### config.mk
export PLATFORM = ihp-sg13g2
export DESIGN_NAME = muldiv_sequencer
export DESIGN_NICKNAME = d
export VERILOG_FILES = /design/src/rtl/muldiv_sequencer_pkg.sv /design/src/rtl/muldiv_iter_core.sv /design/src/rtl/muldiv_sequencer.sv
export SDC_FILE = /design/constraint.sdc
export NUM_CORES = 1
export LEC_CHECK = 0
export BUFFER_PORTS_ARGS = -buffer_cell sg13g2_buf_2
export CORE_UTILIZATION = 50
export CTS_CLUSTER_SIZE = 6
export DETAILED_ROUTE_END_ITERATION = 16
export PLACE_DENSITY_LB_ADDON = 0.2
export SKIP_LAST_GASP = 1
export SLEW_MARGIN = 10
export SYNTH_ARGS = -nofsm -noshare
export SYNTH_HDL_FRONTEND = slang
export SYNTH_HIERARCHICAL = 1
export SYNTH_SLANG_ARGS = --single-unit
### constraint.sdc
create_clock -name i_clk -period 6.2 [get_ports i_clk]
set_clock_uncertainty 0.15 [all_clocks]
set_input_delay 1.24 -clock i_clk [delete_from_list [all_inputs] [get_ports i_clk]]
set_output_delay 1.24 -clock i_clk [all_outputs]
set_load 0.03 [all_outputs]
### src/rtl/muldiv_sequencer_pkg.sv
// Shared constants and state encoding for the RV32M multiply/divide sequencer.
package muldiv_sequencer_pkg;

  localparam logic [2:0] MUL_F3    = 3'b000;
  localparam logic [2:0] MULH_F3   = 3'b001;
  localparam logic [2:0] MULHSU_F3 = 3'b010;
  localparam logic [2:0] MULHU_F3  = 3'b011;
  localparam logic [2:0] DIV_F3    = 3'b100;
  localparam logic [2:0] DIVU_F3   = 3'b101;
  localparam logic [2:0] REM_F3    = 3'b110;
  localparam logic [2:0] REMU_F3   = 3'b111;

  localparam logic [6:0] MULDIV_FUNCT7 = 7'b0000001;

  typedef enum logic [1:0] {
    MD_IDLE  = 2'd0,
    MD_CALC  = 2'd1,
    MD_FIXUP = 2'd2,
    MD_DONE  = 2'd3
  } md_state_e;

  // funct3[2] separates the divide family from the multiply family
  function automatic logic is_div_op(input logic [2:0] f3);
    return f3[2];
  endfunction

endpackage

### src/rtl/muldiv_iter_core.sv
// Iterative datapath: shift-add multiplier and restoring divider sharing one
// 2*XLEN accumulator. Multiply leaves the product in acc; divide leaves the
// remainder in the upper half and the quotient in the lower half.
module muldiv_iter_core #(
  parameter int XLEN = 32
) (
  input  logic              i_clk,
  input  logic              i_rst_n,
  input  logic              i_load,
  input  logic              i_step,
  input  logic              i_div_mode,
  input  logic [XLEN-1:0]   i_op_a,
  input  logic [XLEN-1:0]   i_op_b,
  output logic [2*XLEN-1:0] o_acc
);

  logic [2*XLEN-1:0] acc_q;
  logic [XLEN-1:0]   b_q;
  logic              div_q;

  logic [XLEN:0]     mul_sum;
  logic [2*XLEN-1:0] mul_next;
  logic [XLEN:0]     div_cand;
  logic [XLEN:0]     div_diff;
  logic [2*XLEN-1:0] div_next;

  // One multiply step and one restoring-divide step computed side by side
  always_comb begin
    mul_sum  = {1'b0, acc_q[2*XLEN-1:XLEN]} + (acc_q[0] ? {1'b0, b_q} : {(XLEN+1){1'b0}});
    mul_next = {mul_sum, acc_q[XLEN-1:1]};
    div_cand = acc_q[2*XLEN-1:XLEN-1];
    div_diff = div_cand - {1'b0, b_q};
    if (div_diff[XLEN]) begin
      div_next = {div_cand[XLEN-1:0], acc_q[XLEN-2:0], 1'b0};
    end else begin
      div_next = {div_diff[XLEN-1:0], acc_q[XLEN-2:0], 1'b1};
    end
  end

  // Load operands on start, then advance one step per strobe
  always_ff @(posedge i_clk or negedge i_rst_n) begin
    if (!i_rst_n) begin
      acc_q <= '0;
      b_q   <= '0;
      div_q <= 1'b0;
    end else if (i_load) begin
      acc_q <= {{XLEN{1'b0}}, i_op_a};
      b_q   <= i_op_b;
      div_q <= i_div_mode;
    end else if (i_step) begin
      acc_q <= div_q ? div_next : mul_next;
    end
  end

  assign o_acc = acc_q;

endmodule

### src/rtl/muldiv_sequencer.sv
// RV32M multi-cycle sequencer: latches operand magnitudes, runs XLEN
// iterations in the core, fixes up sign, and pulses o_done for one cycle.
import muldiv_sequencer_pkg::*;

module muldiv_sequencer #(
  parameter int XLEN = 32
) (
  input  logic            i_clk,
  input  logic            i_rst_n,
  input  logic            i_start,
  input  logic [2:0]      i_f3,
  input  logic [XLEN-1:0] i_rs1,
  input  logic [XLEN-1:0] i_rs2,
  input  logic            i_flush,
  output logic            o_stall,
  output logic            o_done,
  output logic [XLEN-1:0] o_result
);

  localparam int CNT_W = $clog2(XLEN);
  localparam logic [CNT_W-1:0] LAST_STEP = CNT_W'(XLEN - 1);
  localparam logic [XLEN-1:0]  MIN_INT   = {1'b1, {(XLEN-1){1'b0}}};

  md_state_e         state_q, state_d;
  logic [CNT_W-1:0]  count_q;
  logic [2:0]        f3_q;
  logic              neg_q;
  logic [XLEN-1:0]   result_q;

  logic              start_ok;
  logic              a_signed, b_signed, sign_a, sign_b, neg_d;
  logic [XLEN-1:0]   abs_a, abs_b;
  logic              div_zero, overflow, special;
  logic [XLEN-1:0]   special_result;
  logic              core_load, core_step;
  logic [2*XLEN-1:0] acc;
  logic [2*XLEN-1:0] prod;
  logic [XLEN-1:0]   quot, rem, fixup_result;

  assign start_ok = i_start & ~i_flush;

  // Operand conditioning: magnitudes, result sign and the short-circuit cases
  always_comb begin
    a_signed = (i_f3 == MULH_F3) || (i_f3 == MULHSU_F3) || (i_f3 == DIV_F3) || (i_f3 == REM_F3);
    b_signed = (i_f3 == MULH_F3) || (i_f3 == DIV_F3) || (i_f3 == REM_F3);
    sign_a   = a_signed & i_rs1[XLEN-1];
    sign_b   = b_signed & i_rs2[XLEN-1];
    abs_a    = sign_a ? -i_rs1 : i_rs1;
    abs_b    = sign_b ? -i_rs2 : i_rs2;
    neg_d    = (i_f3 == REM_F3) ? sign_a : (sign_a ^ sign_b);
    div_zero = is_div_op(i_f3) && (i_rs2 == '0);
    overflow = ((i_f3 == DIV_F3) || (i_f3 == REM_F3)) && (i_rs1 == MIN_INT) && (&i_rs2);
    special  = div_zero | overflow;
    if (div_zero) begin
      special_result = i_f3[1] ? i_rs1 : {XLEN{1'b1}};
    end else begin
      special_result = i_f3[1] ? {XLEN{1'b0}} : MIN_INT;
    end
  end

  muldiv_iter_core #(.XLEN(XLEN)) u_core (
    .i_clk      (i_clk),
    .i_rst_n    (i_rst_n),
    .i_load     (core_load),
    .i_step     (core_step),
    .i_div_mode (is_div_op(i_f3)),
    .i_op_a     (abs_a),
    .i_op_b     (abs_b),
    .o_acc      (acc)
  );

  // Sign fixup and selection of the requested half or divide result
  always_comb begin
    prod = neg_q ? -acc : acc;
    quot = neg_q ? -acc[XLEN-1:0] : acc[XLEN-1:0];
    rem  = neg_q ? -acc[2*XLEN-1:XLEN] : acc[2*XLEN-1:XLEN];
    fixup_result = prod[XLEN-1:0];
    case (f3_q)
      MUL_F3:                      fixup_result = prod[XLEN-1:0];
      MULH_F3, MULHSU_F3, MULHU_F3: fixup_result = prod[2*XLEN-1:XLEN];
      DIV_F3, DIVU_F3:             fixup_result = quot;
      REM_F3, REMU_F3:             fixup_result = rem;
      default:                     fixup_result = prod[XLEN-1:0];
    endcase
  end

  // State register
  always_ff @(posedge i_clk or negedge i_rst_n) begin
    if (!i_rst_n) state_q <= MD_IDLE;
    else          state_q <= state_d;
  end

  // Next state and strobes; flush overrides everything including the done pulse
  always_comb begin
    state_d   = state_q;
    o_stall   = 1'b0;
    o_done    = 1'b0;
    core_load = 1'b0;
    core_step = 1'b0;
    case (state_q)
      MD_IDLE: begin
        if (start_ok) begin
          o_stall   = 1'b1;
          core_load = 1'b1;
          state_d   = special ? MD_DONE : MD_CALC;
        end
      end
      MD_CALC: begin
        o_stall   = 1'b1;
        core_step = 1'b1;
        if (count_q == LAST_STEP) state_d = MD_FIXUP;
      end
      MD_FIXUP: begin
        o_stall = 1'b1;
        state_d = MD_DONE;
      end
      MD_DONE: begin
        o_done  = 1'b1;
        state_d = MD_IDLE;
      end
      default: state_d = MD_IDLE;
    endcase
    if (i_flush) begin
      state_d   = MD_IDLE;
      o_done    = 1'b0;
      core_load = 1'b0;
      core_step = 1'b0;
    end
  end

  // Operation bookkeeping: funct3, result sign, step counter and result register
  always_ff @(posedge i_clk or negedge i_rst_n) begin
    if (!i_rst_n) begin
      count_q  <= '0;
      f3_q     <= '0;
      neg_q    <= 1'b0;
      result_q <= '0;
    end else begin
      if (state_q == MD_IDLE && start_ok) begin
        f3_q    <= i_f3;
        neg_q   <= neg_d;
        count_q <= '0;
        if (special) result_q <= special_result;
      end
      if (state_q == MD_CALC) count_q <= count_q + CNT_W'(1);
      if (state_q == MD_FIXUP && !i_flush) result_q <= fixup_result;
    end
  end

  assign o_result = result_q;

endmodule
### ihp-sg13g2_excerpts/config.mk
# Some lines of ihp-sg13g2/config.mk
# A value set with ?= is a default, which the design's own settings replace.
export DONT_USE_CELLS += \
sg13g2_lgcp_1 \
sg13g2_sighold \
sg13g2_slgcp_1 \
sg13g2_dfrbp_2
export IO_PLACER_V ?= Metal2
export IO_PLACER_H ?= Metal3
export MIN_ROUTING_LAYER    ?= Metal2
export MAX_ROUTING_LAYER    ?= Metal5
### ihp-sg13g2_excerpts/tech.lef
# Some lines of ihp-sg13g2/lef/sg13g2_tech.lef
LAYER Metal2
  TYPE ROUTING ;
  DIRECTION VERTICAL ;
  PITCH 0.48 ;
  WIDTH 0.20 ;
END Metal2
LAYER Metal3
  TYPE ROUTING ;
  DIRECTION HORIZONTAL ;
  PITCH 0.42 ;
  WIDTH 0.20 ;
END Metal3
LAYER Metal4
  TYPE ROUTING ;
  DIRECTION VERTICAL ;
  PITCH 0.48 ;
  WIDTH 0.20 ;
END Metal4
LAYER Metal5
  TYPE ROUTING ;
  DIRECTION HORIZONTAL ;
  PITCH 0.42 ;
  WIDTH 0.20 ;
END Metal5
# Some lines of ihp-sg13g2/lef/sg13g2_stdcell.lef
SITE CoreSite
  CLASS CORE ;
  SIZE 0.48 BY 3.78 ;
END CoreSite
### ihp-sg13g2_excerpts/setRC.tcl
# Some lines of ihp-sg13g2/setRC.tcl
# kohm/um and pF/um, for estimates until the routed wires are extracted.
set_layer_rc -layer Metal2 -resistance 2.53519E-03 -capacitance 1.69121E-04
set_layer_rc -layer Metal3 -resistance 1.54329E-03 -capacitance 1.82832E-04
set_layer_rc -layer Metal4 -resistance 6.31424E-04 -capacitance 1.66454E-04
set_layer_rc -layer Metal5 -resistance 6.84051E-04 -capacitance 8.57431E-05
set_wire_rc -signal -resistance 2.07259E-03 -capacitance 1.73072E-04
set_wire_rc -clock -resistance 2.48603E-03 -capacitance 1.44812E-04
### ihp-sg13g2_excerpts/cells.lib
/* Parts of the Liberty data used for synthesis and timing (excerpt, values as in the source). It
   holds, for a selection of cell families, the type with the most instances after synthesis (run
   1). It also covers part of the worst setup path after synthesis (run 1). Delay tables are given
   for some arcs of that path, cut to the rows and columns near its slews and loads. Further tables
   are examples, with their first few index points only. Other cells, attributes and tables are
   omitted. */
/* ihp-sg13g2/lib/sg13g2_stdcell_typ_1p20V_25C.lib */
library (sg13g2_stdcell_typ_1p20V_25C) {
  delay_model : table_lookup;
  capacitive_load_unit (1,pf);
  leakage_power_unit : "1pW";
  time_unit : "1ns";
  voltage_unit : "1V";
  input_threshold_pct_fall : 50;
  input_threshold_pct_rise : 50;
  nom_temperature : 25;
  nom_voltage : 1.2;
  output_threshold_pct_fall : 50;
  output_threshold_pct_rise : 50;
  slew_lower_threshold_pct_fall : 20;
  slew_lower_threshold_pct_rise : 20;
  slew_upper_threshold_pct_fall : 80;
  slew_upper_threshold_pct_rise : 80;
  operating_conditions (sg13g2_stdcell_typ_1p20V_25C) {
    process : 1;
    temperature : 25;
    voltage : 1.2;
  }
  power_lut_template (POWER_7x7ds1) {
    variable_1 : input_transition_time;
    variable_2 : total_output_net_capacitance;
  }
  lu_table_template (TIMING_DELAY_7x7ds1) {
    variable_1 : input_net_transition;
    variable_2 : total_output_net_capacitance;
  }
  cell (sg13g2_a21oi_1) {
    area : 9.072;
    cell_leakage_power : 114.477;
    pin (Y) {
      direction : "output";
      function : "!((A1*A2)+B1)";
    }
    pin (A1) {
      direction : "input";
      capacitance : 0.00301392;
    }
    pin (A2) {
      direction : "input";
      capacitance : 0.00304949;
    }
    pin (B1) {
      direction : "input";
      capacitance : 0.00287829;
    }
  }
  cell (sg13g2_and2_1) {
    area : 9.072;
    pin (X) {
      direction : "output";
      function : "(A*B)";
      timing () {
        related_pin : "B";
        timing_sense : positive_unate;
        timing_type : combinational;
        cell_fall (TIMING_DELAY_7x7ds1) {
          index_1 ("0.0186, 0.0966");
          index_2 ("0.001, 0.0234");
          values ( \
            "0.0614448, 0.117965", \
            "0.0973659, 0.155017" \
          );
        }
      }
    }
    pin (A) {
      direction : "input";
      capacitance : 0.00254256;
    }
    pin (B) {
      direction : "input";
      capacitance : 0.00253612;
    }
  }
  cell (sg13g2_buf_1) {
    area : 7.2576;
    cell_leakage_power : 110.317;
    pin (X) {
      direction : "output";
      function : "A";
      timing () {
        related_pin : "A";
        timing_sense : positive_unate;
        timing_type : combinational;
        cell_fall (TIMING_DELAY_7x7ds1) {
          index_1 ("0.0186, 0.0966, 0.174");
          index_2 ("0.0234, 0.039, 0.0648");
          values ( \
            "0.107891, 0.142774, 0.200168", \
            "0.142136, 0.177085, 0.234525", \
            "0.163464, 0.198522, 0.256115" \
          );
        }
      }
    }
    pin (A) {
      direction : "input";
      capacitance : 0.00226339;
    }
  }
  cell (sg13g2_buf_2) {
    area : 9.072;
    pin (X) {
      direction : "output";
      function : "A";
      timing () {
        related_pin : "A";
        timing_sense : positive_unate;
        timing_type : combinational;
        cell_fall (TIMING_DELAY_7x7ds1) {
          index_1 ("0.0186, 0.0966, 0.174");
          index_2 ("0.001, 0.0468");
          values ( \
            "0.0610477, 0.122568", \
            "0.0973287, 0.160149", \
            "0.121182, 0.185907" \
          );
        }
      }
    }
    pin (A) {
      direction : "input";
      capacitance : 0.00261926;
    }
  }
  cell (sg13g2_nand2_1) {
    area : 7.2576;
    cell_leakage_power : 81.2456;
    pin (Y) {
      direction : "output";
      function : "!(A*B)";
      internal_power () {
        related_pin : "B";
        rise_power (POWER_7x7ds1) {
          index_1 ("0.0186, 0.0966, 0.174");
          index_2 ("0.001, 0.0234");
          values ( \
            "0.00191815, 0.00206323", \
            "0.00176814, 0.00192937", \
            "0.00188254, 0.00186873" \
          );
        }
      }
    }
    pin (A) {
      direction : "input";
      capacitance : 0.00288593;
    }
    pin (B) {
      direction : "input";
      capacitance : 0.00297812;
    }
  }
  cell (sg13g2_nand3b_1) {
    area : 12.7008;
    pin (Y) {
      direction : "output";
      function : "!(!A_N*B*C)";
      timing () {
        related_pin : "A_N";
        timing_sense : positive_unate;
        timing_type : combinational;
        cell_fall (TIMING_DELAY_7x7ds1) {
          index_1 ("0.0186, 0.0966, 0.174");
          index_2 ("0.001, 0.0234, 0.039, 0.0648");
          values ( \
            "0.0761481, 0.214057, 0.307378, 0.461502", \
            "0.107709, 0.245637, 0.339225, 0.493611", \
            "0.127132, 0.265134, 0.35891, 0.513288" \
          );
        }
      }
    }
    pin (A_N) {
      direction : "input";
      capacitance : 0.00222256;
    }
    pin (B) {
      direction : "input";
      capacitance : 0.00297309;
    }
    pin (C) {
      direction : "input";
      capacitance : 0.00298984;
    }
  }
  cell (sg13g2_nor2_1) {
    area : 7.2576;
    cell_leakage_power : 82.9235;
    pin (Y) {
      direction : "output";
      function : "!(A+B)";
    }
    pin (A) {
      direction : "input";
      capacitance : 0.00304068;
    }
    pin (B) {
      direction : "input";
      capacitance : 0.00291906;
    }
  }
  cell (sg13g2_nor2b_1) {
    area : 9.072;
    pin (Y) {
      direction : "output";
      function : "!(A+!B_N)";
      timing () {
        related_pin : "B_N";
        timing_sense : positive_unate;
        timing_type : combinational;
        cell_fall (TIMING_DELAY_7x7ds1) {
          index_1 ("0.0186, 0.0966, 0.174");
          index_2 ("0.001, 0.0234");
          values ( \
            "0.0589287, 0.112919", \
            "0.0923238, 0.147495", \
            "0.113054, 0.169206" \
          );
        }
      }
    }
    pin (A) {
      direction : "input";
      capacitance : 0.00292348;
    }
    pin (B_N) {
      direction : "input";
      capacitance : 0.00226593;
    }
  }
  cell (sg13g2_o21ai_1) {
    area : 9.072;
    cell_leakage_power : 126.64;
    pin (Y) {
      direction : "output";
      function : "!((A1+A2)*B1)";
      internal_power () {
        related_pin : "B1";
        rise_power (POWER_7x7ds1) {
          index_1 ("0.0186, 0.0966, 0.174");
          index_2 ("0.001, 0.0234");
          values ( \
            "0.00172614, 0.00224959", \
            "0.00156982, 0.00200902", \
            "0.00172095, 0.00186158" \
          );
        }
      }
    }
    pin (A1) {
      direction : "input";
      capacitance : 0.00337155;
    }
    pin (A2) {
      direction : "input";
      capacitance : 0.0033406;
    }
    pin (B1) {
      direction : "input";
      capacitance : 0.00320963;
    }
  }
}
Cells and area after synthesis (run 1), for the excerpt's cell types

Instances and area:

| cell type                     | number | total area (µm²) |
|---|---|---|
| o21ai_1                       | 309    | 2803.2 |
| nand2_1                       | 307    | 2228.1 |
| buf_1                         | 190    | 1378.9 |
| a21oi_1                       | 172    | 1560.4 |
| nor2_1                        | 159    | 1154.0 |
| and2_1                        | 48     | 435.5 |
| nor2b_1                       | 34     | 308.4 |
| buf_2                         | 29     | 263.1 |
| nand3b_1                      | 22     | 279.4 |
| types not in the excerpt (26) | 1090   | 18035.1 |
| total                         | 2360   | 28446.1 |

Worst setup path after synthesis (run 1), arc by arc

OpenSTA, ideal clock, no wires.

Kind: input to output
Input arrival: 1.2400 ns

Arcs:

| cell type | pins     | transitions  | input slew (ns) | load (pF) | cell delay (ns) | output arrival (ns) |
|---|---|---|---|---|---|---|
| nor2b_1   | B_N to Y | fall to fall | 0.0000          | 0.0054    | 0.0615          | 1.3015 |
| and2_1    | B to X   | fall to fall | 0.0304          | 0.0026    | 0.0709          | 1.3724 |
| buf_2     | A to X   | fall to fall | 0.0202          | 0.0243    | 0.0932          | 1.4655 |
| buf_1     | A to X   | fall to fall | 0.0495          | 0.0375    | 0.1530          | 1.6186 |
| nand3b_1  | A_N to Y | fall to fall | 0.1220          | 0.0300    | 0.2916          | 1.9102 |

Arrival: 1.9102 ns
Data required time: 4.8100 ns
Setup slack: 2.8998 ns

==> results of run 1 <==
## final cells by class
cell class / instances / area share [%]
Timing Repair Buffer: 356 / 9.01
Sequential cell: 140 / 22.3
Inverter: 86 / 1.52
Clock buffer: 49 / 4.89
Multi-Input combinational cell: 1896 / 62.1
Clock inverter: 12 / 0.212
## power by group through the flow
stage	combinational [mW]	sequential [mW]	clock, mW
final	2.31	1.84	1.15
after detailed placement	2.25	1.84	0
after CTS	2.26	1.83	1.14
after global routing	2.51	1.87	1.19
after floorplan	1.68	1.79	0
after global placement	2.21	1.83	0
## metal layers
metal / vias up / share of wire [%]
Metal1: 8649 / -
Metal2: 8588 / 49
Metal3: 949 / 43
Metal4: 22 / 8.6
Metal5: - / 0.20
## cells in the mapped netlist (all sizes together), types with 24 or more instances
cell type and instances:
a221oi 55, or2 30, xnor2 143, dfrbpq 140
and3 24, a22oi 49, nand2 307, xor2 54
nand3 124, nor4 57, nand4 44, nand2b 56
nor3 66, nor2b 34, buf 238, a21oi 181
o21ai 309, a21o 35, and2 48, nor2 160
mux2 49, inv 86
## placed cells by master (no fill, tap or decap), types with 16 or more instances in the layout
cell type | netlist | layout
xor2_1 | 54 | 54
nand2b_1 | 55 | 55
and2_1 | 48 | 48
dfrbpq_1 | 140 | 140
buf_2 | 29 | 104
nor2b_1 | 34 | 34
nor4_1 | 50 | 50
buf_1 | 190 | 252
nand2_1 | 307 | 307
nor3_1 | 66 | 66
inv_1 | 86 | 98
buf_8 | 4 | 33
a22oi_1 | 49 | 49
or2_1 | 30 | 30
and3_1 | 24 | 24
nand3_1 | 124 | 124
a221oi_1 | 55 | 55
xnor2_1 | 143 | 143
a21oi_1 | 172 | 172
mux2_1 | 49 | 49
a21o_1 | 33 | 33
buf_16 | 2 | 16
nand4_1 | 44 | 44
o21ai_1 | 309 | 309
or3_1 | 19 | 19
nand3b_1 | 22 | 22
or4_1 | 22 | 22
nor2_1 | 159 | 159
## kinds of logic after synthesis
logic type,Yosys count,synth area share (%)
mux,49,3.13
compound gates,629,22.0
xor+xnor,197,10.1
flops,140,24.1
buf+inv,324,8.73
simple gates,1021,31.9
## registers in the layout (all words and copies together) (netlist names)
name          cells
u_core/b_q       32
count_q           5
u_core/div_q      1
state_q           2
neg_q             1
f3_q              3
o_result         32
u_core/o_acc     64
## worst paths after layout
check,start,endpoint,slack [ns],cells past startpoint
hold reg to reg,o_result[15]$_DFFE_PN0P_,o_result[15]$_DFFE_PN0P_,0.13,2
setup reg to reg,u_core/b_q[1]$_DFFE_PN0P_,u_core/o_acc[45]$_DFFE_PN0P_,2.10,20
max in group asynchronous,i_rst_n,o_result[23]$_DFFE_PN0P_,3.69,6
setup / recovery,u_core/b_q[1]$_DFFE_PN0P_,u_core/o_acc[45]$_DFFE_PN0P_,2.10,20
hold / removal,o_result[15]$_DFFE_PN0P_,o_result[15]$_DFFE_PN0P_,0.13,2
min in group asynchronous,i_rst_n,u_core/b_q[10]$_DFFE_PN0P_,0.97,1
## stage by stage
step | power (mW) | cells
after CTS | 5.23 | 2539
after global placement | 4.04 | 2478
after detailed placement | 4.09 | 2478
final | 5.29 | 2539
after floorplan | 3.47 | 2360
after global routing | 5.57 | 2539
## critical path, cell delays in order, from the launching register on
cell and delay, ns:
dfrbpq_1 0.26, nand2b_1 0.09, a21oi_1 0.16, a22oi_1 0.23, o21ai_1 0.14, o21ai_1 0.25
o21ai_1 0.19, o21ai_1 0.15, nand3b_1 0.11, nand4_1 0.13, a21o_2 0.19, nand3_1 0.05
nand3_1 0.14, a221oi_1 0.44, buf_1 0.25, nand3b_1 0.17, buf_1 0.21, buf_1 0.27
a21oi_1 0.14, mux2_1 0.16, a21o_1 0.10
==> run summary, run 1 <==
RD Place Congestion: 0.516
Final HPWL DP: 63.0 mm
Rel. slew slack: 75.6%
Max-fanout violation count: 1
CP required: 6.30 ns
Flop pwr share: 34.7%
Initial antenna violation count: 0
Iter 0 DRT Violations: 1630
Clk Latency, worst-skew pair: 0.38 ns
Reg area: 6860 sq um
Setup Buffers After CTS: 0
GRT Metal4 Usage: 0.948%
Status: finished with violations
Setup crit end kind: flop
Startpoint type of the worst setup path: flop
Yosys top cell by area: dfrbpq_1
Grt ovf: 0
Distinct cells, synth: 35
Switching share of power: 39.1%
Clock-pin slew on the worst setup and hold paths: 0.03 ns
Metal2 global-route usage: 34.0%
Clock share of power: 21.7%
Clk sink count: 140
Lkg Pwr: 1670 nW
Metal3 wire len: 33.5 mm
Fin Hold WS: 0.129 ns
Most Crowded Layer GR: Metal2
Share of cells above drive strength 1: 6.81%
Post-DP Area: 29200 sq um
FF+latch count, synth: 140
Post-route ant nets: 0
Htree depth: 5
Max_cap viols: 0
Final setup vio count: 0
Cts repair resizes: 0
Final instance area: 30800 sq um
Final worst path period share: 66.1%
Wire per inst: 30.9 um
# diodes: 0
Mapped Cells: 2360
Taps Inserted: 0
Largest net degree at the start of global routing: 17
Fmax achieved: 244 MHz
Area Growth Syn to Fin: 8.18%
Combinational power share: 43.6%
Crit path DAT: 4.20 ns
Int Pwr: 3.22 mW
Metal3 Use GR: 20.6%
Sequential share of the synthesized area: 24.1%
Die area: 74800 sq um
Power Density: 172 nW/um^2
Top-Level Pins: 105
TritonCTS clock tree: built
Mapped Nets: 2431
Avg Cell Area, Syn: 12.1 sq um
Top cells by area, synth: dfrbpq_1 24%, o21ai_1 9.9%, nand2_1 7.8%
RSZ-0062 raised after global routing: no
Critical path class: reg -> reg
Worst-Margin Slew: 0.613 ns
Finished Core Util: 55.2%
Failing checks: fanout limit
Psw: 2.07 mW
Worst-case clock buffer depth: 3
Core box area: 55800 sq um
Worst vdd ir: 3.40 mV
Total clock buffers created by CTS: 49
# fillers: 3393
Fin. max-slew vios: 0
Wire length on Metal2: 38.2 mm
WL final: 78.6 mm
Routed wl Metal4: 6.78 mm
Via density per instance: 7.17
Chip Width: 274 um
Initial DRT Pass Iterations: 5
Routed vias: 18.2k
PnR worst setup slack: 2.10 ns
Post-route minimum period: 4.10 ns
# port buffers: 104
Critical path fanouts, max: 8
Dpl ws: 2.27 ns
Total GRT Usage: 13.5%
Via count of the first global-routing pass: 17.2k
Row count: 62
Nets: 2600
Sum Neg Setup Slack: 0 ns
First-pass GRT wire length: 120 mm
Starting Density: 51.0%
Worst Hold Class: reg -> reg
Final hold viol count: 0
Cell Area, Synth: 28400 sq um
CTS root buf: buf_8
Hold Buf Count CTS: 0
YS warnings: 4
Synth Flop Type: dfrbpq_1
Multi-input gate area: 19100 sq um
Synth top area share: 24.1%
DR DRC count: 0
Die height: 274 um
(Power assumes the default switching activity.)
==> run 2, diff against run 1 <==
==> constraint.sdc (replaced) <==
create_clock -name i_clk -period 3.5 [get_ports i_clk]
set_clock_uncertainty 0.15 [all_clocks]
set_input_delay 0.7 -clock i_clk [delete_from_list [all_inputs] [get_ports i_clk]]
set_output_delay 0.7 -clock i_clk [all_outputs]
set_load 0.03 [all_outputs]
==> run summary, run 2 (synthesis gave the netlist of run 1 again) <==
Grt ovf: 0
Wire per inst: 30.5 um
Total GRT Usage: 13.6%
Worst-Margin Slew: 0.489 ns
Dpl ws: -0.0836 ns
Worst vdd ir: 5.94 mV
Fin Hold WS: 0.131 ns
Critical path class: reg -> reg
Routed vias: 18.4k
Post-route ant nets: 0
Hold path startpoint: o_result[26]$_DFFE_PN0P_
Taps Inserted: 0
FF-to-FF End: u_core/o_acc[59]$_DFFE_PN0P_
Commonest non-fill, non-tap cell in the layout: o21ai_1
Via density per instance: 7.14
Iter 0 DRT Violations: 1600
Final HPWL DP: 63.1 mm
Initial DRT Pass Iterations: 5
Worst Hold Class: reg -> reg
Clk sink count: 140
WHS Endpoint: o_result[26]$_DFFE_PN0P_
Worst-case clock buffer depth: 3
Startpoint type of the worst setup path: flop
Fmax achieved: 292 MHz
TritonCTS clock tree: built
Via count of the first global-routing pass: 17.2k
Failing checks: fanout limit
Hold Buf Count CTS: 0
Rel. slew slack: 80.5%
# diodes: 0
Critical path fanouts, max: 6
Starting Density: 51.0%
Final setup vio count: 0
PnR worst setup slack: 0.0761 ns
Worst reg2reg path startpoint: u_core/o_acc[41]$_DFFE_PN0P_
Final instance area: 31200 sq um
Reg2reg path depth: 21
DR DRC count: 0
Reg-to-reg slack, setup: 0.08 ns
RD Place Congestion: 0.533
Die height: 274 um
Core box area: 55800 sq um
Nets: 2644
CTS root buf: buf_8
Htree depth: 5
Crit path DAT: 3.50 ns
WL final: 78.9 mm
Cell family with most CP delay: compound AO/OA/AOI/OAI gates
Post-route minimum period: 3.42 ns
Max-fanout violation count: 1
Clk Latency, worst-skew pair: 0.38 ns
Max reg flops: 64
Most frequent cells in the layout: 309 x o21ai_1, 307 x nand2_1, 283 x buf_1, 172 x a21oi_1, 159 x nor2_1
Crit-path slowest cell: dfrbpq_1
Bufs and invs on worst path: 4
Area Growth Syn to Fin: 9.51%
Total Power: 9.41 mW
Final hold viol count: 0
Final worst path period share: 97.8%
Largest net degree at the start of global routing: 17
Lkg Pwr: 1660 nW
Power Density: 302 nW/um^2
First-pass GRT wire length: 120 mm
Clock-pin slew on the worst setup and hold paths: 0.03 ns
Hold Path Depth: 2
Fin. max-slew vios: 0
CP required: 3.58 ns
Share of cells above drive strength 1: 7.32%
Slowest stage delay, CP: 0.27 ns
# port buffers: 104
Setup crit end kind: flop
Top-Level Pins: 105
Row count: 62
Initial antenna violation count: 0
Status: finished with violations
Post-DP Area: 29400 sq um
Max_cap viols: 0
CP Cell Sequence: xnor2_1, nand4_1, nor3_2, o21ai_1, o21ai_1, buf_2, a21oi_2, o21ai_1, nand4_1, nand4_1, a21o_2, a22oi_1, nor4_2, a221oi_1, buf_2, o21ai_1, buf_1, buf_1, a21oi_2, xnor2_1, a221oi_1
Chip Width: 274 um
Worst path most repeated cell: o21ai_1
Total clock buffers created by CTS: 49
Die area: 74800 sq um
[run 2: cell count changes in the layout (fill, tap and decap cells not counted), sizes merged]
cell,change
buf,+44
[run 2: layout make-up]
type                       instances  area [sq um]
clock buffer                      49          1500
clock inverter                    12          65.3
fill                            3349         24600
inverter                          86           468
multi-input combinational       1896         19100
sequential                       140          6860
timing repair buffer             400          3130
[run 2: power breakdown]
part | switching, mW | internal [mW] | total (mW)
clock network | 0.654 | 1.37 | 2.02
logic | 2.58 | 1.56 | 4.14
registers | 0.429 | 2.82 | 3.25
total | 3.67 | 5.74 | 9.41
[run 2: what timing repair did]
item                                    in CTS  in global routing
pin swaps                                    1                 12
setup buffers                                4                 11
gates resized for setup                      0                  4
endpoints found under the setup margin      21                 32
[run 2: worst max path at each step]
stage	slack, ns	to	cells past startpoint	from
3_3_place_gp	0.13	u_core/o_acc[45]$_DFFE_PN0P_	18	u_core/o_acc[45]$_DFFE_PN0P_
4_1_cts	0.09	u_core/o_acc[59]$_DFFE_PN0P_	19	u_core/o_acc[45]$_DFFE_PN0P_
3_5_place_dp	-0.08	u_core/o_acc[45]$_DFFE_PN0P_	18	u_core/o_acc[45]$_DFFE_PN0P_
6_report	0.08	u_core/o_acc[59]$_DFFE_PN0P_	21	u_core/o_acc[41]$_DFFE_PN0P_
5_1_grt	-0.08	u_core/o_acc[32]$_DFFE_PN0P_	22	u_core/o_acc[45]$_DFFE_PN0P_
2_1_floorplan	0.67	u_core/o_acc[42]$_DFFE_PN0P_	22	u_core/b_q[14]$_DFFE_PN0P_
[run 2: worst reg2reg max path, delay by kind of cell (launching register included)]
kind / cells / stage delay, ns
AOI/OAI and AO/OA: 10 / 1.21
and+or+nand+nor: 5 / 0.85
DFF: 1 / 0.27
xor gates and xnor gates: 2 / 0.24
buffers and inverters: 4 / 0.59
[run 2: metal layers]
layer | routed length, um | vias up | global-route usage (%)
Metal1 | - | 8763 | -
Metal2 | 37600 | 8644 | 33.7
Metal3 | 34000 | 1005 | 20.9
Metal4 | 7170 | 27 | 1.05
Metal5 | 178 | - | 0
[run 2: metrics by stage]
stage / TNS, ns / std cells / utilization, %
after global routing: -0.777 / 2583 / 55.8
after global placement: 0 / 2507 / 52.7
after detailed placement: -0.584 / 2507 / 52.7
after floorplan: 0 / 2360 / -
final: 0 / 2583 / 55.8
after CTS: 0 / 2572 / 55.6
==> run 3, diff against run 2 <==
--- a/config.mk
+++ b/config.mk
@@ -6,7 +6,7 @@
 export NUM_CORES = 1
 export LEC_CHECK = 0
 export BUFFER_PORTS_ARGS = -buffer_cell sg13g2_buf_2
-export CORE_UTILIZATION = 50
+export CORE_UTILIZATION = 45
 export CTS_CLUSTER_SIZE = 6
 export DETAILED_ROUTE_END_ITERATION = 16
 export PLACE_DENSITY_LB_ADDON = 0.2
==> run summary, run 3 (synthesis gave the netlist of run 1 again) <==
Status: finished with violations
Failing checks: fanout limit
Worst vdd ir: 8.46 mV
Htree depth: 5
Commonest non-fill, non-tap cell in the layout: o21ai_1
# fillers: 3891
Sum Neg Setup Slack: 0 ns
# diodes: 0
Via count of the first global-routing pass: 17.4k
Row count: 66
Post-route minimum period: 3.28 ns
CP Cell Sequence: nand2b_1, nand4_1, nor3_1, o21ai_1, o21ai_1, buf_2, a21oi_2, o21ai_1, nand4_1, nand4_1, a21o_2, a22oi_1, nor4_2, a221oi_1, buf_2, nand3b_1, buf_2, buf_1, a21oi_1, mux2_1, o21ai_1
Total GRT Usage: 12.6%
CP required: 3.60 ns
Largest net degree at the start of global routing: 17
Critical path class: reg -> reg
Grt ovf: 0
Via density per instance: 7.04
RSZ-0062 raised after global routing: no
Clk sink count: 140
Rel. slew slack: 78.7%
# port buffers: 104
Max reg flops: 64
Final hold viol count: 0
Initial DRT Pass Iterations: 5
WHS Endpoint: o_result[23]$_DFFE_PN0P_
Taps Inserted: 0
Total Power: 9.41 mW
CP startpoint: u_core/o_acc[43]$_DFFE_PN0P_
Fmax achieved: 305 MHz
Worst-case clock buffer depth: 3
Critical path fanouts, max: 8
Area Growth Syn to Fin: 9.28%
Power Density: 303 nW/um^2
Hold Path Depth: 2
Bufs and invs on worst path: 4
Worst path most repeated cell: o21ai_1
Starting Density: 45.4%
Worst reg2reg path startpoint: u_core/o_acc[43]$_DFFE_PN0P_
Routed wl Metal4: 6.27 mm
Routed vias: 18.1k
Wire per inst: 30.9 um
Startpoint type of the worst setup path: flop
Wire length on Metal2: 38.5 mm
TritonCTS clock tree: built
Reg2reg path depth: 21
Hold path startpoint: o_result[23]$_DFFE_PN0P_
FF-to-FF End: u_core/o_acc[52]$_DFFE_PN0P_
Max layer used: Metal5
Setup crit end kind: flop
Chip Width: 286 um
Fin. max-slew vios: 0
RD Place Congestion: 0.533
Die height: 286 um
Reg-to-reg slack, setup: 0.22 ns
Metal3 wire len: 34.7 mm
Initial antenna violation count: 0
Clk Latency, worst-skew pair: 0.39 ns
Top-Level Pins: 105
Share of cells above drive strength 1: 7.42%
Worst Hold Class: reg -> reg
Worst-Margin Slew: 0.533 ns
Final worst path period share: 93.6%
First-pass GRT wire length: 121 mm
Max-fanout violation count: 1
Crit-path slowest cell: dfrbpq_1
Cell family with most CP delay: simple AND/OR/NAND/NOR gates
Total clock buffers created by CTS: 49
Final setup vio count: 0
Die area: 82000 sq um
Final HPWL DP: 64.1 mm
Nets: 2636
Lkg Pwr: 2090 nW
Post-route ant nets: 0
Clock-pin slew on the worst setup and hold paths: 0.03 ns
Core box area: 62600 sq um
Max_cap viols: 0
Crit path DAT: 3.37 ns
Iter 0 DRT Violations: 1491
DR DRC count: 0
WL final: 79.5 mm
CTS root buf: buf_8
Most frequent cells in the layout: 309 x o21ai_1, 307 x nand2_1, 270 x buf_1, 172 x a21oi_1, 159 x nor2_1
Slowest stage delay, CP: 0.28 ns
[run 3: worst reg2reg max path, stage delays in order, from the launching register on]
cell	delay (ns)
dfrbpq_1	0.28
nand2b_1	0.12
nand4_1	0.17
nor3_1	0.12
o21ai_1	0.07
o21ai_1	0.10
buf_2	0.13
a21oi_2	0.08
o21ai_1	0.19
nand4_1	0.20
nand4_1	0.08
a21o_2	0.14
a22oi_1	0.10
nor4_2	0.17
a221oi_1	0.07
buf_2	0.12
nand3b_1	0.17
buf_2	0.18
buf_1	0.13
a21oi_1	0.11
mux2_1	0.18
o21ai_1	0.09
[run 3: layer usage]
metal | GRT usage [%] | vias up
Metal1 | - | 8739
Metal2 | 31.1 | 8537
Metal3 | 19.5 | 834
Metal4 | 1.07 | 8
Metal5 | 0 | -
[run 3: through the flow]
stage	area [sq um]	setup slack, ns	hold WS (ns)	utilization, %	instances
after floorplan	28400	0.668	0.133	-	2360
after global placement	29500	0.287	0.120	47.0	2507
after detailed placement	29500	0.201	0.125	47.0	2507
after CTS	31000	0.171	0.132	49.5	2568
after global routing	31100	0.0176	0.149	49.6	2575
final	31100	0.225	0.129	49.6	2575
[run 3: worst max-delay path by stage]
stage | to | depth (start not counted)
floorplan | u_core/o_acc[42]$_DFFE_PN0P_ | 22
global placement | u_core/o_acc[0]$_DFFE_PN0P_ | 18
detailed placement | u_core/o_acc[52]$_DFFE_PN0P_ | 19
CTS | u_core/o_acc[0]$_DFFE_PN0P_ | 18
global route | u_core/o_acc[52]$_DFFE_PN0P_ | 21
finish | u_core/o_acc[52]$_DFFE_PN0P_ | 21
[run 3: final cells by class]
cell class | count | area [sq um] | share of cell area, %
Multi-Input combinational cell | 1896 | 19100 | 61.5
Clock buffer | 49 | 1500 | 4.84
Timing Repair Buffer | 392 | 3090 | 9.93
Inverter | 86 | 468 | 1.51
Clock inverter | 12 | 65.3 | 0.210
Sequential cell | 140 | 6860 | 22.1
[run 3: what timing repair did]
action / 4_1_cts / 5_1_grt
gates resized for setup: 0 / 2
hold buffers: 0 / 0
endpoints found under the setup margin: 0 / 29
setup buffers: 0 / 7
[run 3: power by group]
| part | switching, mW | internal [mW] |
|---|---|---|
| registers | 0.422 | 2.82 |
| clock network | 0.642 | 1.37 |
| logic | 2.59 | 1.56 |
| total | 3.66 | 5.75 |
